--- config.mk ---
export PLATFORM = asap7
export DESIGN_NAME = bc_guess_scorer
export DESIGN_NICKNAME = d
export VERILOG_FILES = /design/src/rtl/bc_pkg.sv /design/src/rtl/bc_guess_scorer_first_match.sv /design/src/rtl/bc_guess_scorer.sv
export SDC_FILE = /design/constraint.sdc
export NUM_CORES = 1
export LEC_CHECK = 0
export BUFFER_PORTS_ARGS = -buffer_cell BUFx2_ASAP7_75t_R
export CAP_MARGIN = 20
export CELL_PAD_IN_SITES_DETAIL_PLACEMENT = 0
export CELL_PAD_IN_SITES_GLOBAL_PLACEMENT = 1
export CORE_UTILIZATION = 30
export CORNER = BC
export DETAILED_ROUTE_END_ITERATION = 6
export PLACE_DENSITY = 0.65
export SLEW_MARGIN = 20
export SYNTH_ARGS = -nofsm -noshare
export SYNTH_HDL_FRONTEND = slang
export SYNTH_HIERARCHICAL = 1
export SYNTH_MINIMUM_KEEP_SIZE = 0
export SYNTH_SLANG_ARGS = --single-unit
--- constraint.sdc ---
# times in ps, capacitances in fF
create_clock -name clock -period 390 [get_ports clock]
set_clock_uncertainty 5 [all_clocks]
set_input_delay 78 -clock clock [delete_from_list [all_inputs] [get_ports clock]]
set_output_delay 78 -clock clock [all_outputs]
set_load 5 [all_outputs]
--- src/rtl/bc_pkg.sv ---
// Shared types and helpers for the Bulls & Cows guess scorer.
//   bc_state_e : scorer FSM states
//   cnt_width  : width of a counter that must hold 0..n
//   get_digit  : extract digit idx (width dw) from a packed operand vector
package bc_pkg;

    typedef enum logic [2:0] {
        IDLE,
        CHECK,
        BULLS,
        COWS,
        DONE
    } bc_state_e;

    // Widest operand get_digit accepts (8 digits of up to 32 bits).
    localparam int MAX_VEC_W = 256;

    function automatic int cnt_width(input int n);
        return $clog2(n + 1);
    endfunction

    function automatic logic [31:0] get_digit(input logic [MAX_VEC_W-1:0] vec,
                                              input int idx,
                                              input int dw);
        logic [MAX_VEC_W-1:0] sh;
        sh = vec >> (idx * dw);
        return sh[31:0] & ((32'd1 << dw) - 32'd1);
    endfunction

endpackage

--- src/rtl/bc_guess_scorer_first_match.sv ---
// Combinational search for the lowest-index secret digit that is still
// unused and equals key.
//   secret : packed secret digits, digit j = [j*DIGIT_W +: DIGIT_W]
//   used   : per-digit consumed flags
//   key    : value being searched for
//   found  : a matching unused digit exists
//   index  : lowest such digit index (0 when not found)
module bc_first_match #(
    parameter int NUM_DIGITS = 4,
    parameter int DIGIT_W    = 4,
    localparam int IDX_W     = $clog2(NUM_DIGITS)
) (
    input  logic [NUM_DIGITS*DIGIT_W-1:0] secret,
    input  logic [NUM_DIGITS-1:0]         used,
    input  logic [DIGIT_W-1:0]            key,
    output logic                          found,
    output logic [IDX_W-1:0]              index
);

    // Scan from the top down so the lowest matching index is the last written.
    always_comb begin
        found = 1'b0;
        index = '0;
        for (int j = NUM_DIGITS - 1; j >= 0; j--) begin
            if (!used[j] && secret[j*DIGIT_W +: DIGIT_W] == key) begin
                found = 1'b1;
                index = IDX_W'(j);
            end
        end
    end

endmodule

--- src/rtl/bc_guess_scorer.sv ---
// Multi-cycle Bulls & Cows evaluator: validates a secret/guess pair one digit
// per cycle, then scores bulls in one cycle and cows one guess digit per cycle.
//   clock, reset (async, active-high), clear (sync abort)
//   start_valid/start_ready : operand handshake (secret, guess)
//   busy                    : evaluation in progress
//   res_valid/res_ready     : result handshake (bulls, cows, win, invalid)
//
// state | meaning
// IDLE  | waiting for operands, start_ready high
// CHECK | range / distinctness check, one digit per cycle
// BULLS | exact-position compare of all digits at once
// COWS  | per guess digit, consume lowest matching unused secret digit
// DONE  | result held until res_ready
module bc_guess_scorer
    import bc_pkg::*;
#(
    parameter int NUM_DIGITS   = 4,
    parameter int DIGIT_W      = 4,
    parameter int DIGIT_MAX    = 9,
    parameter int ALLOW_REPEAT = 0,
    localparam int CNT_W       = cnt_width(NUM_DIGITS),
    localparam int VEC_W       = NUM_DIGITS * DIGIT_W
) (
    input  logic             clock,
    input  logic             reset,
    input  logic             clear,
    input  logic             start_valid,
    output logic             start_ready,
    input  logic [VEC_W-1:0] secret,
    input  logic [VEC_W-1:0] guess,
    output logic             busy,
    output logic             res_valid,
    input  logic             res_ready,
    output logic [CNT_W-1:0] bulls,
    output logic [CNT_W-1:0] cows,
    output logic             win,
    output logic             invalid
);

    localparam int IDX_W = $clog2(NUM_DIGITS);
    localparam logic [DIGIT_W-1:0] DMAX = DIGIT_W'(DIGIT_MAX);
    localparam logic [IDX_W-1:0]   LAST = IDX_W'(NUM_DIGITS - 1);
    localparam logic [CNT_W-1:0]   FULL = CNT_W'(NUM_DIGITS);

    bc_state_e             state, state_n;
    logic [VEC_W-1:0]      sec_q, gss_q;
    logic [IDX_W-1:0]      idx;
    logic                  err_q;
    logic [NUM_DIGITS-1:0] g_used, s_used;
    logic [CNT_W-1:0]      bulls_cnt, cows_cnt;

    logic [DIGIT_W-1:0]    sec_d, gss_d;
    logic                  digit_err, last_idx, cow_hit, err_nxt;
    logic [NUM_DIGITS-1:0] bull_vec;
    logic [CNT_W-1:0]      bull_pop, cows_nxt;
    logic                  fm_found;
    logic [IDX_W-1:0]      fm_idx;

    function automatic logic [DIGIT_W-1:0] dig(input logic [VEC_W-1:0] v, input int i);
        return DIGIT_W'(get_digit(MAX_VEC_W'(v), i, DIGIT_W));
    endfunction

    assign sec_d    = dig(sec_q, int'(idx));
    assign gss_d    = dig(gss_q, int'(idx));
    assign last_idx = (idx == LAST);

    // Digit idx is compared only against lower indices, so each pair is
    // examined exactly once across the CHECK pass.
    always_comb begin
        digit_err = (sec_d > DMAX) || (gss_d > DMAX);
        if (ALLOW_REPEAT == 0) begin
            for (int j = 0; j < NUM_DIGITS; j++) begin
                if (IDX_W'(j) < idx &&
                    (dig(sec_q, j) == sec_d || dig(gss_q, j) == gss_d))
                    digit_err = 1'b1;
            end
        end
    end

    always_comb begin
        bull_pop = '0;
        for (int i = 0; i < NUM_DIGITS; i++) begin
            bull_vec[i] = (dig(sec_q, i) == dig(gss_q, i));
            bull_pop    = bull_pop + CNT_W'(bull_vec[i]);
        end
    end

    bc_first_match #(
        .NUM_DIGITS (NUM_DIGITS),
        .DIGIT_W    (DIGIT_W)
    ) u_first_match (
        .secret (sec_q),
        .used   (s_used),
        .key    (gss_d),
        .found  (fm_found),
        .index  (fm_idx)
    );

    assign cow_hit  = (state == COWS) && !g_used[idx] && fm_found;
    assign err_nxt  = err_q | ((state == CHECK) && digit_err);
    assign cows_nxt = cows_cnt + CNT_W'(cow_hit);

    always_comb begin
        state_n = state;
        case (state)
            IDLE:    if (start_valid) state_n = CHECK;
            CHECK:   if (last_idx)    state_n = err_nxt ? DONE : BULLS;
            BULLS:                    state_n = COWS;
            COWS:    if (last_idx)    state_n = DONE;
            DONE:    if (res_ready)   state_n = IDLE;
            default:                  state_n = IDLE;
        endcase
        if (clear) state_n = IDLE;
    end

    always_ff @(posedge clock or posedge reset) begin
        if (reset) begin
            state       <= IDLE;
            start_ready <= 1'b1;
            busy        <= 1'b0;
            res_valid   <= 1'b0;
            bulls       <= '0;
            cows        <= '0;
            win         <= 1'b0;
            invalid     <= 1'b0;
            sec_q       <= '0;
            gss_q       <= '0;
            idx         <= '0;
            err_q       <= 1'b0;
            g_used      <= '0;
            s_used      <= '0;
            bulls_cnt   <= '0;
            cows_cnt    <= '0;
        end else begin
            state       <= state_n;
            start_ready <= (state_n == IDLE);
            busy        <= (state_n inside {CHECK, BULLS, COWS});
            res_valid   <= (state_n == DONE);

            if (clear) begin
                idx       <= '0;
                err_q     <= 1'b0;
                g_used    <= '0;
                s_used    <= '0;
                bulls_cnt <= '0;
                cows_cnt  <= '0;
            end else begin
                case (state)
                    IDLE: if (start_valid) begin
                        sec_q     <= secret;
                        gss_q     <= guess;
                        idx       <= '0;
                        err_q     <= 1'b0;
                        g_used    <= '0;
                        s_used    <= '0;
                        bulls_cnt <= '0;
                        cows_cnt  <= '0;
                    end
                    CHECK: begin
                        err_q <= err_nxt;
                        idx   <= last_idx ? '0 : idx + 1'b1;
                    end
                    BULLS: begin
                        g_used    <= bull_vec;
                        s_used    <= bull_vec;
                        bulls_cnt <= bull_pop;
                    end
                    COWS: begin
                        if (cow_hit) s_used[fm_idx] <= 1'b1;
                        cows_cnt <= cows_nxt;
                        idx      <= last_idx ? '0 : idx + 1'b1;
                    end
                    default: ;
                endcase

                // Result registers load on DONE entry using this cycle's
                // final error/cow contributions, so they are settled when
                // res_valid rises.
                if (state != DONE && state_n == DONE) begin
                    invalid <= err_nxt;
                    bulls   <= err_nxt ? '0 : bulls_cnt;
                    cows    <= err_nxt ? '0 : cows_nxt;
                    win     <= !err_nxt && (bulls_cnt == FULL);
                end
            end
        end
    end

endmodule

==> results of run 1 <==
==> worst min-delay path by stage <==
stage | endpoint | startpoint | slack (ps) | cells past startpoint
2_1_floorplan | bulls_cnt[2] | bulls_cnt[2] | 32 | 1
3_3_place_gp | bulls_cnt[2] | bulls_cnt[2] | 33 | 1
3_5_place_dp | g_used[1] | g_used[1] | 33 | 1
4_1_cts | bulls_cnt[2] | bulls_cnt[2] | 34 | 1
5_1_grt | gss_q[9] | guess[9] | 33 | 2
6_report | bulls_cnt[2] | bulls_cnt[2] | 34 | 1
==> kinds of logic (layout without fill, tap and decap cells) <==
kind of cell | Yosys count | in the layout
DFF | 62 | 62
buffers and inverters | 110 | 144
xor gates and xnor gates | 80 | 80
AOI/OAI and AO/OA | 131 | 131
adders and majority gates | 1 | 1
other | 1 | 62
and+or+nand+nor | 152 | 152
==> synth_stat cells, drive strengths merged (3+ instances only) <==
library cell / n / area share (%)
AND4: 11 / 1.6
XNOR2: 57 / 13
DFFASRHQN: 62 / 33
OAI22: 11 / 2.2
BUF: 51 / 5.7
AO21: 35 / 4.3
AND2: 14 / 1.8
OA211: 7 / 1.1
NAND2: 69 / 8.4
NOR2: 5 / 0.61
AO31: 3 / 0.97
OR4: 6 / 0.85
AOI21: 6 / 0.97
AND3: 10 / 1.2
INV: 59 / 3.6
OAI21: 13 / 2.1
AO32: 8 / 1.3
XOR2: 23 / 5.2
OA21: 41 / 5.8
OR2: 18 / 2.2
OR3: 15 / 1.8
==> registers in the layout, indices dropped and copies added, names as in the netlist, 2 cells and up <==
signal     count
bulls          3
idx            2
gss_q         16
g_used         4
bulls_cnt      3
cows_cnt       3
sec_q         16
state          2
s_used         4
cows           3
==> cell type report <==
cell class,instances,area (sq um)
clock inverter,2,0.146
timing repair buffer,69,5.47
sequential,62,23.5
fill,1151,156
clock buffer,14,1.71
tap,114,3.32
tie,62,2.71
multi-input combinational,364,41.9
inverter,59,2.62
==> power by group through the flow <==
stage	Combinational (mW)	Clock, mW	Sequential, mW
floorplan	0.449	0	0.239
global placement	0.450	0	0.276
detailed placement	0.454	0	0.276
CTS	0.454	0.203	0.271
global route	0.472	0.212	0.273
finish	0.454	0.201	0.270
==> routing by layer <==
layer | global-route usage, % | up-vias
M1 | - | 1853
M2 | 14.6 | 2799
M3 | 12.6 | 215
M4 | 2.18 | 23
M5 | 1.21 | 0
M6 | 0 | 0
M7 | 0 | -
==> critical path, cell delays in order, from the launching register on <==
cell,delay (ps)
DFFASRHQNx1,47
BUFx6f,22
INVx1,25
OAI21x1,13
AO21x1,29
XOR2x2,27
OR3x1,19
OR3x2,28
NAND2x1,10
OR2x2,15
INVx1,5
OR5x1,42
NAND2x1,24
NAND2x1,13
AOI21x1,11
AO21x1,12
==> flow_summary.json, run 1 <==
{
  "end_kind": "flop",
  "io_pins": 48,
  "area_growth_pct": 12.8,
  "p_sw_share_pct": 35.1,
  "pwr-share-seq_pct": 29.2,
  "hp-class": "flop to flop",
  "synth_async_sr_flop_share_pct": 100,
  "antenna_cells": 0,
  "placed_cell_area_sq_um": 79.5,
  "route.m3.wl_um": 767,
  "rsz0062_at_grt": "no",
  "crit_type": "flop to flop",
  "grt_pass1_vias": 4562,
  "worst_slack_ps": 25.3,
  "cp-start-kind": "flop",
  "path_max_fanout": 24,
  "drt_pass1_iterations": 4,
  "cts_tree": "built",
  "clkTransAtPathRegs_ps": 18,
  "synthXorXnorAreaFrac_pct": 18.0,
  "clk_latency_ps": 49,
  "p_switching_mw": 0.325,
  "synth_simple_gate_area_share_pct": 19.2,
  "required_ps": 418,
  "clock_path_buffers": 2,
  "cts_max_level": 3,
  "maxSlewViolCount": 0,
  "netlist_area_sq_um": 72.2,
  "internal-power_mw": 0.601,
  "maxUsedRoutingLayer": "M5",
  "synth.distinct_cells": 41,
  "fp-row-count": 57,
  "cts_made_buffers": 9,
  "r2r_slack_ps": 25,
  "hpwl_um": 1180,
  "ir_drop_mv": 2.72,
  "final_cell_area_sq_um": 81.4,
  "worst-endpoint-arrival_ps": 393,
  "cts_resized": 0,
  "grt_util_all_layers_pct": 6.27,
  "cap_violations": 0,
  "die-area_sq_um": 307,
  "fin_hold_ws_ps": 33.6,
  "worstReg2RegEnd": "s_used[1]",
  "p_clk_share_pct": 21.7,
  "grt_max_degree": 41,
  "final_common_cell": "NAND2x1",
  "ys_ff_latch": 62,
  "yosys.area_share.adder_pct": 0.283,
  "tns_ps": 0,
  "setup_violations": 0,
  "grt_overflow_total": 0,
  "status": "completed",
  "drcViolationCount": 0,
  "post-place-ws_ps": 30.7,
  "synth-main-ff-cell": "DFFASRHQNx1",
  "min_period_ps": 365,
  "port_buffers": 47,
  "cts_root_buf": "BUFx4",
  "wl_m4_um": 112,
  "max-slew-margin-rel_pct": 45.9,
  "drive_gt1_share_pct": 39.7,
  "yosysWarningCount": 33,
  "mostFrequentLayoutCells": "NAND2x1, DFFASRHQNx1, TIEHIx1",
  "die_y_um": 17.5,
  "num-nets-final": 665,
  "avgSynthCellArea_sq_um": 0.134,
  "core_area_sq_um": 238,
  "tightest_slew_ps": 173,
  "fin_cells": 746,
  "drtIter0Drc": 141,
  "vias": 4890,
  "cts-hold-fix-buffers": 0,
  "comb_power_share_pct": 49.1,
  "critPathCapture": "s_used[1]",
  "gp_congestion": 0.579,
  "vias_per_cell": 6.55,
  "start_util_pct": 30.4,
  "r2r_cells": 15,
  "p_leak_nw": 48.8,
  "synth_comb_area_leader": "compound AO/OA/AOI/OAI gates",
  "synth_compound_area_share_pct": 20.7,
  "ys_seq_area_share_pct": 32.6,
  "die_width_um": 17.5,
  "max_freq_mhz": 2740,
  "r2r-start": "idx[0]",
  "wl_per_cell_um": 2.07,
  "finalCritPeriodShare_pct": 93.5,
  "finish.utilization_pct": 34.2,
  "drt-m2-wl_um": 642,
  "dp_cells": 730,
  "post-cts-setup-buffers": 0,
  "powerDensity_nw_per_um2": 11400,
  "antenna_left": 0,
  "finalPower_mw": 0.926,
  "grt_pass1_wl_um": 2410,
  "hold_viol_final": 0,
  "critPathLaunch": "idx[0]",
  "wirelength_um": 1550,
  "syn_inst": 537,
  "cts.sinks": 62
}
No activity file was read; power rests on OpenSTA's default activity.
==> inputs of run 2 (changes only) <==
--- a/config.mk
+++ b/config.mk
@@ -11,8 +11,9 @@
 export CELL_PAD_IN_SITES_GLOBAL_PLACEMENT = 1
 export CORE_UTILIZATION = 30
 export CORNER = BC
+export CTS_CLUSTER_SIZE = 12
 export DETAILED_ROUTE_END_ITERATION = 6
-export PLACE_DENSITY = 0.65
+export PLACE_DENSITY = 0.67
 export SLEW_MARGIN = 20
 export SYNTH_ARGS = -nofsm -noshare
 export SYNTH_HDL_FRONTEND = slang
==> constraint.sdc (replaced) <==
# times in ps, capacitances in fF
create_clock -name clock -period 290 [get_ports clock]
set_clock_uncertainty 5 [all_clocks]
set_input_delay 58 -clock clock [delete_from_list [all_inputs] [get_ports clock]]
set_output_delay 58 -clock clock [all_outputs]
set_load 5 [all_outputs]
==> run 2 against run 1 <==
Compared with the run above: the flow now finishes with violations (setup timing); first-iteration DRC count down 13%; sequential power up 24%; cell count up 9.9%; design area up 8.7%; sequential cell count unchanged; combinational power up 61%; clock-buffer cell count down 4; setup slack worse by 79 ps.
==> flow_summary.json, run 2 (synthesis gave the netlist of run 1 again) <==
{
  "crit_type": "flop to flop",
  "fin_cells": 820,
  "p_leak_nw": 56.7,
  "cts_max_level": 3,
  "vias": 5133,
  "mostFrequentLayoutCells": "BUFx3, NAND2x1, DFFASRHQNx1, TIEHIx1, INVx1",
  "dp_cells": 785,
  "maxSlewViolCount": 0,
  "antenna_cells": 0,
  "cts.sinks": 62,
  "hp-start": "secret[6]",
  "worst-endpoint-arrival_ps": 371,
  "die_y_um": 17.5,
  "wirelength_um": 1620,
  "die-area_sq_um": 307,
  "num-nets-final": 740,
  "powerDensity_nw_per_um2": 14700,
  "rsz0062_at_grt": "yes",
  "hpwl_um": 1290,
  "grt_util_all_layers_pct": 6.59,
  "tightest_slew_ps": 126,
  "crit_chain": "BUFx6f -> NAND2x1 -> OA211x2 -> AO21x2 -> XOR2x2 -> OR3x1 -> OR3x2 -> NAND2x1 -> OR2x2 -> INVx1 -> OR5x1 -> OR3x1 -> XNOR2x2 -> OAI22x1",
  "core_area_sq_um": 238,
  "required_ps": 317,
  "violations": "setup timing",
  "worst_slack_ps": -54.1,
  "r2r-start": "idx[0]",
  "min_period_ps": 344,
  "drtIter0Drc": 122,
  "cts_root_buf": "BUFx4",
  "wl_per_cell_um": 1.97,
  "post-place-ws_ps": -57.4,
  "hold_viol_final": 0,
  "status": "finished, violations left",
  "cp-start-kind": "flop",
  "clk_latency_ps": 48,
  "fillers": 1171,
  "max_stage_delay_ps": 51,
  "cp_slowest_cell": "DFFASRHQNx1",
  "gp_congestion": 0.600,
  "die_width_um": 17.5,
  "finalPower_mw": 1.30,
  "clkTransAtPathRegs_ps": 18,
  "grt_pass1_wl_um": 2540,
  "critPathLaunch": "idx[0]",
  "finalCritPeriodShare_pct": 119,
  "final_common_cell": "BUFx3",
  "drcViolationCount": 0,
  "max_freq_mhz": 2910,
  "vias_per_cell": 6.26,
  "finish.utilization_pct": 37.2,
  "area_growth_pct": 22.6,
  "grt_pass1_vias": 4805,
  "drt_pass1_iterations": 4,
  "clock_path_buffers": 2,
  "ir_drop_mv": 3.31,
  "max-slew-margin-rel_pct": 60.5,
  "antenna_left": 0,
  "setup_violations": 18,
  "io_pins": 48,
  "fp-row-count": 57,
  "top_regs": "gss_q: 16 flops, sec_q: 16 flops",
  "port_buffers": 47,
  "cts-hold-fix-buffers": 0,
  "grt_overflow_total": 0,
  "drive_gt1_share_pct": 47.3,
  "end_kind": "flop",
  "grt_max_degree": 37,
  "start_util_pct": 30.4,
  "path_max_fanout": 8,
  "cts_made_buffers": 9,
  "cap_violations": 0,
  "cts_tree": "built",
  "hp-class": "input port to flop"
}
==> run 2: cell types whose count changed in the layout (fill, tap and decap cells not counted), moves of 4 or more <==
cell	before	now
BUFx3	20	87
BUFx6f	2	7
AO21x1	32	28
AO21x2	3	7
==> run 2: area by class of cell <==
cell class                 count  area (sq um)  share of cell area (%)
tap                          114          3.32                    3.76
sequential                    62          23.5                    26.6
timing repair buffer         144          12.5                    14.1
tie                           62          2.71                    3.07
multi-input combinational    364          42.3                    47.8
inverter                      59          2.64                    2.98
clock inverter                 5         0.423                   0.478
clock buffer                  10          1.09                    1.24
==> run 2: path summary, 6_finish.rpt <==
check                      slack, ps  depth (start not counted)         to
max                              -54                         14    cows[2]
min                               18                          2   sec_q[6]
max reg2reg                      -54                         14    cows[2]
min reg2reg                       33                          1  g_used[1]
max in group asynchronous        172                          3   gss_q[4]
min in group asynchronous         27                          2       busy
==> run 2: routing by layer <==
metal	part of all wire, %	routed length (um)	global-route usage, %
M4	6.4	103	1.95
M2	42	672	15.4
M7	0	0	0
M3	50	807	13.3
M6	0	0	0
M5	2.2	35	1.50
==> run 2: report_power, final <==
part           internal, mW  leakage, nW  total (mW)  switching (mW)
clock                0.0998         1.15       0.229           0.129
sequential            0.294         7.22       0.335          0.0405
combinational         0.438         48.4       0.733           0.295
==> run 2: repair_timing <==
action                     4_1_cts  5_1_grt
setup buffers                    7       12
pin swaps                       19       11
gates cloned                     2        0
gates resized for setup         16        5
setup endpoints to repair       18       18
==> run 2: critical path, delay by kind of cell (launching register included) <==
family / cells / cell delay [ps]
DFF: 1 / 51
buffers and inverters: 2 / 24
xor gates and xnor gates: 2 / 44
AOI/OAI and AO/OA: 3 / 61
and+or+nand+nor: 7 / 140
==> run 2: through the flow <==
step           area (sq um)  TNS, ps  hold WS, ps
3_5_place_dp           84.4     -690         33.3
2_1_floorplan          75.2     -544         31.5
5_1_grt                88.5     -764         13.8
3_3_place_gp           84.4     -596         33.1
4_1_cts                87.2     -627         15.5
6_report               88.5     -650         17.6
==> inputs of run 3 (changes only) <==
--- a/config.mk
+++ b/config.mk
@@ -11,6 +11,7 @@
 export CELL_PAD_IN_SITES_GLOBAL_PLACEMENT = 1
 export CORE_UTILIZATION = 30
 export CORNER = BC
+export CTS_BUF_LIST = BUFx16f_ASAP7_75t_R
 export CTS_CLUSTER_SIZE = 12
 export DETAILED_ROUTE_END_ITERATION = 6
 export PLACE_DENSITY = 0.67
==> run 3 against run 2 <==
Compared with the run above: the run still ends with setup timing unresolved; hold slack gained 12 ps; routed wire length shrank 0.99%; critical path depth is the same; global-route usage is essentially flat; clock power grew 99%; critical path type unchanged.
==> flow_summary.json, run 3 (synthesis gave the netlist of run 1 again) <==
{
  "path_max_fanout": 8,
  "use_m2_pct": 15.5,
  "hold_viol_final": 0,
  "cp-start-kind": "flop",
  "rsz0062_at_grt": "yes",
  "core_area_sq_um": 238,
  "drt_pass1_iterations": 4,
  "wirelength_um": 1600,
  "fin_hold_ws_ps": 29.4,
  "area_growth_pct": 23.7,
  "worst_slack_ps": -54.6,
  "max_freq_mhz": 2900,
  "mostFrequentLayoutCells": "BUFx3, NAND2x1, DFFASRHQNx1, TIEHIx1, INVx1",
  "required_ps": 307,
  "clock_path_buffers": 2,
  "grt_max_degree": 37,
  "finalCritPeriodShare_pct": 119,
  "status": "finished, violations left",
  "grt_util_all_layers_pct": 6.59,
  "die_width_um": 17.5,
  "wl_per_cell_um": 1.97,
  "powerDensity_nw_per_um2": 17000,
  "finalPower_mw": 1.52,
  "max-slew-margin-rel_pct": 59.8,
  "ir_drop_mv": 5.43,
  "cts_max_level": 3,
  "die_y_um": 17.5,
  "vias": 5099,
  "final_common_cell": "BUFx3",
  "p_leak_nw": 57.3,
  "drcViolationCount": 0,
  "cts.sinks": 62,
  "violations": "setup timing",
  "setup_violations": 18,
  "drive_gt1_share_pct": 46.4,
  "io_pins": 48,
  "use_m4_pct": 1.95,
  "num-nets-final": 732,
  "maxSlewViolCount": 0,
  "tightest_slew_ps": 129,
  "gp_congestion": 0.600,
  "cts_root_buf": "BUFx16f",
  "clk_latency_ps": 38,
  "cap_violations": 0,
  "crit_type": "flop to flop",
  "cts-hold-fix-buffers": 0,
  "min_period_ps": 345,
  "fp-row-count": 57,
  "die-area_sq_um": 307,
  "grt_pass1_vias": 4782,
  "end_kind": "flop",
  "top_usage_layer": "M2",
  "cts_tree": "built",
  "grt_pass1_wl_um": 2540,
  "clkTransAtPathRegs_ps": 9,
  "antenna_left": 0,
  "antenna_cells": 0,
  "worst-endpoint-arrival_ps": 362,
  "r2r_slack_ps": -55,
  "hp-class": "input port to flop",
  "vias_per_cell": 6.28,
  "cts_made_buffers": 9,
  "hpwl_um": 1290,
  "use_m3_pct": 13.2,
  "fillers": 1150,
  "grt_overflow_total": 0,
  "port_buffers": 47,
  "drtIter0Drc": 98,
  "top_regs": "gss_q: 16 flops, sec_q: 16 flops",
  "start_util_pct": 30.4
}
-- run 3: metrics by stage --
| step | utilization [%] | setup TNS (ps) | setup slack (ps) | cell area, sq um | cells |
|---|---|---|---|---|---|
| 2_1_floorplan | - | -544 | -63.4 | 75.2 | 598 |
| 3_3_place_gp | 35.5 | -596 | -50.0 | 84.4 | 785 |
| 3_5_place_dp | 35.5 | -690 | -57.4 | 84.4 | 785 |
| 4_1_cts | 37.4 | -622 | -52.0 | 88.8 | 808 |
| 5_1_grt | 37.6 | -755 | -62.2 | 89.3 | 812 |
| 6_report | 37.6 | -618 | -54.6 | 89.3 | 812 |
-- run 3: cell type report --
class	instances	area (sq um)	area share, %
timing repair buffer	136	11.6	13.0
inverter	59	2.64	2.96
tap	114	3.32	3.72
clock buffer	9	2.89	3.23
sequential	62	23.5	26.3
clock inverter	6	0.481	0.539
multi-input combinational	364	42.2	47.2
tie	62	2.71	3.04
-- run 3: report_power, final --
group          internal, mW  switching (mW)  total, mW  leakage, nW
logic                 0.433           0.293      0.726         46.8
clock network         0.292           0.164      0.456         3.28
registers             0.297          0.0405      0.338         7.22
total                  1.02           0.497       1.52         57.3
-- run 3: worst paths after layout --
check | from | cells past startpoint | to
max | idx[0] | 14 | cows[2]
min | guess[6] | 2 | gss_q[6]
max reg2reg | idx[0] | 14 | cows[2]
min reg2reg | win | 1 | win
max in group asynchronous | reset | 3 | gss_q[10]
min in group asynchronous | reset | 2 | busy
-- run 3: worst max-delay path, stage by stage, from the launching register on --
cell	delay (ps)
DFFASRHQNx1	49
BUFx6f	19
NAND2x1	6
OA211x2	25
AO21x2	24
XOR2x1	20
OR3x1	21
OR3x2	26
NAND2x1	10
OR2x2	14
INVx1	5
OR5x1	43
OR3x1	26
XNOR2x2	22
OAI22x1	11
-- run 3: per-layer routing --
layer  wire (um)  up-vias
M7             0        -
M6             0        0
M5            35        0
M4            97       25
M3           795      203
M2           674     2885
M1             -     1986
-- run 3: timing repair --
action / 4_1_cts / 5_1_grt
setup buffers: 6 / 5
cloned: 2 / 0
resized for setup: 13 / 4
endpoints found under the setup margin: 18 / 18
pin swaps: 19 / 8
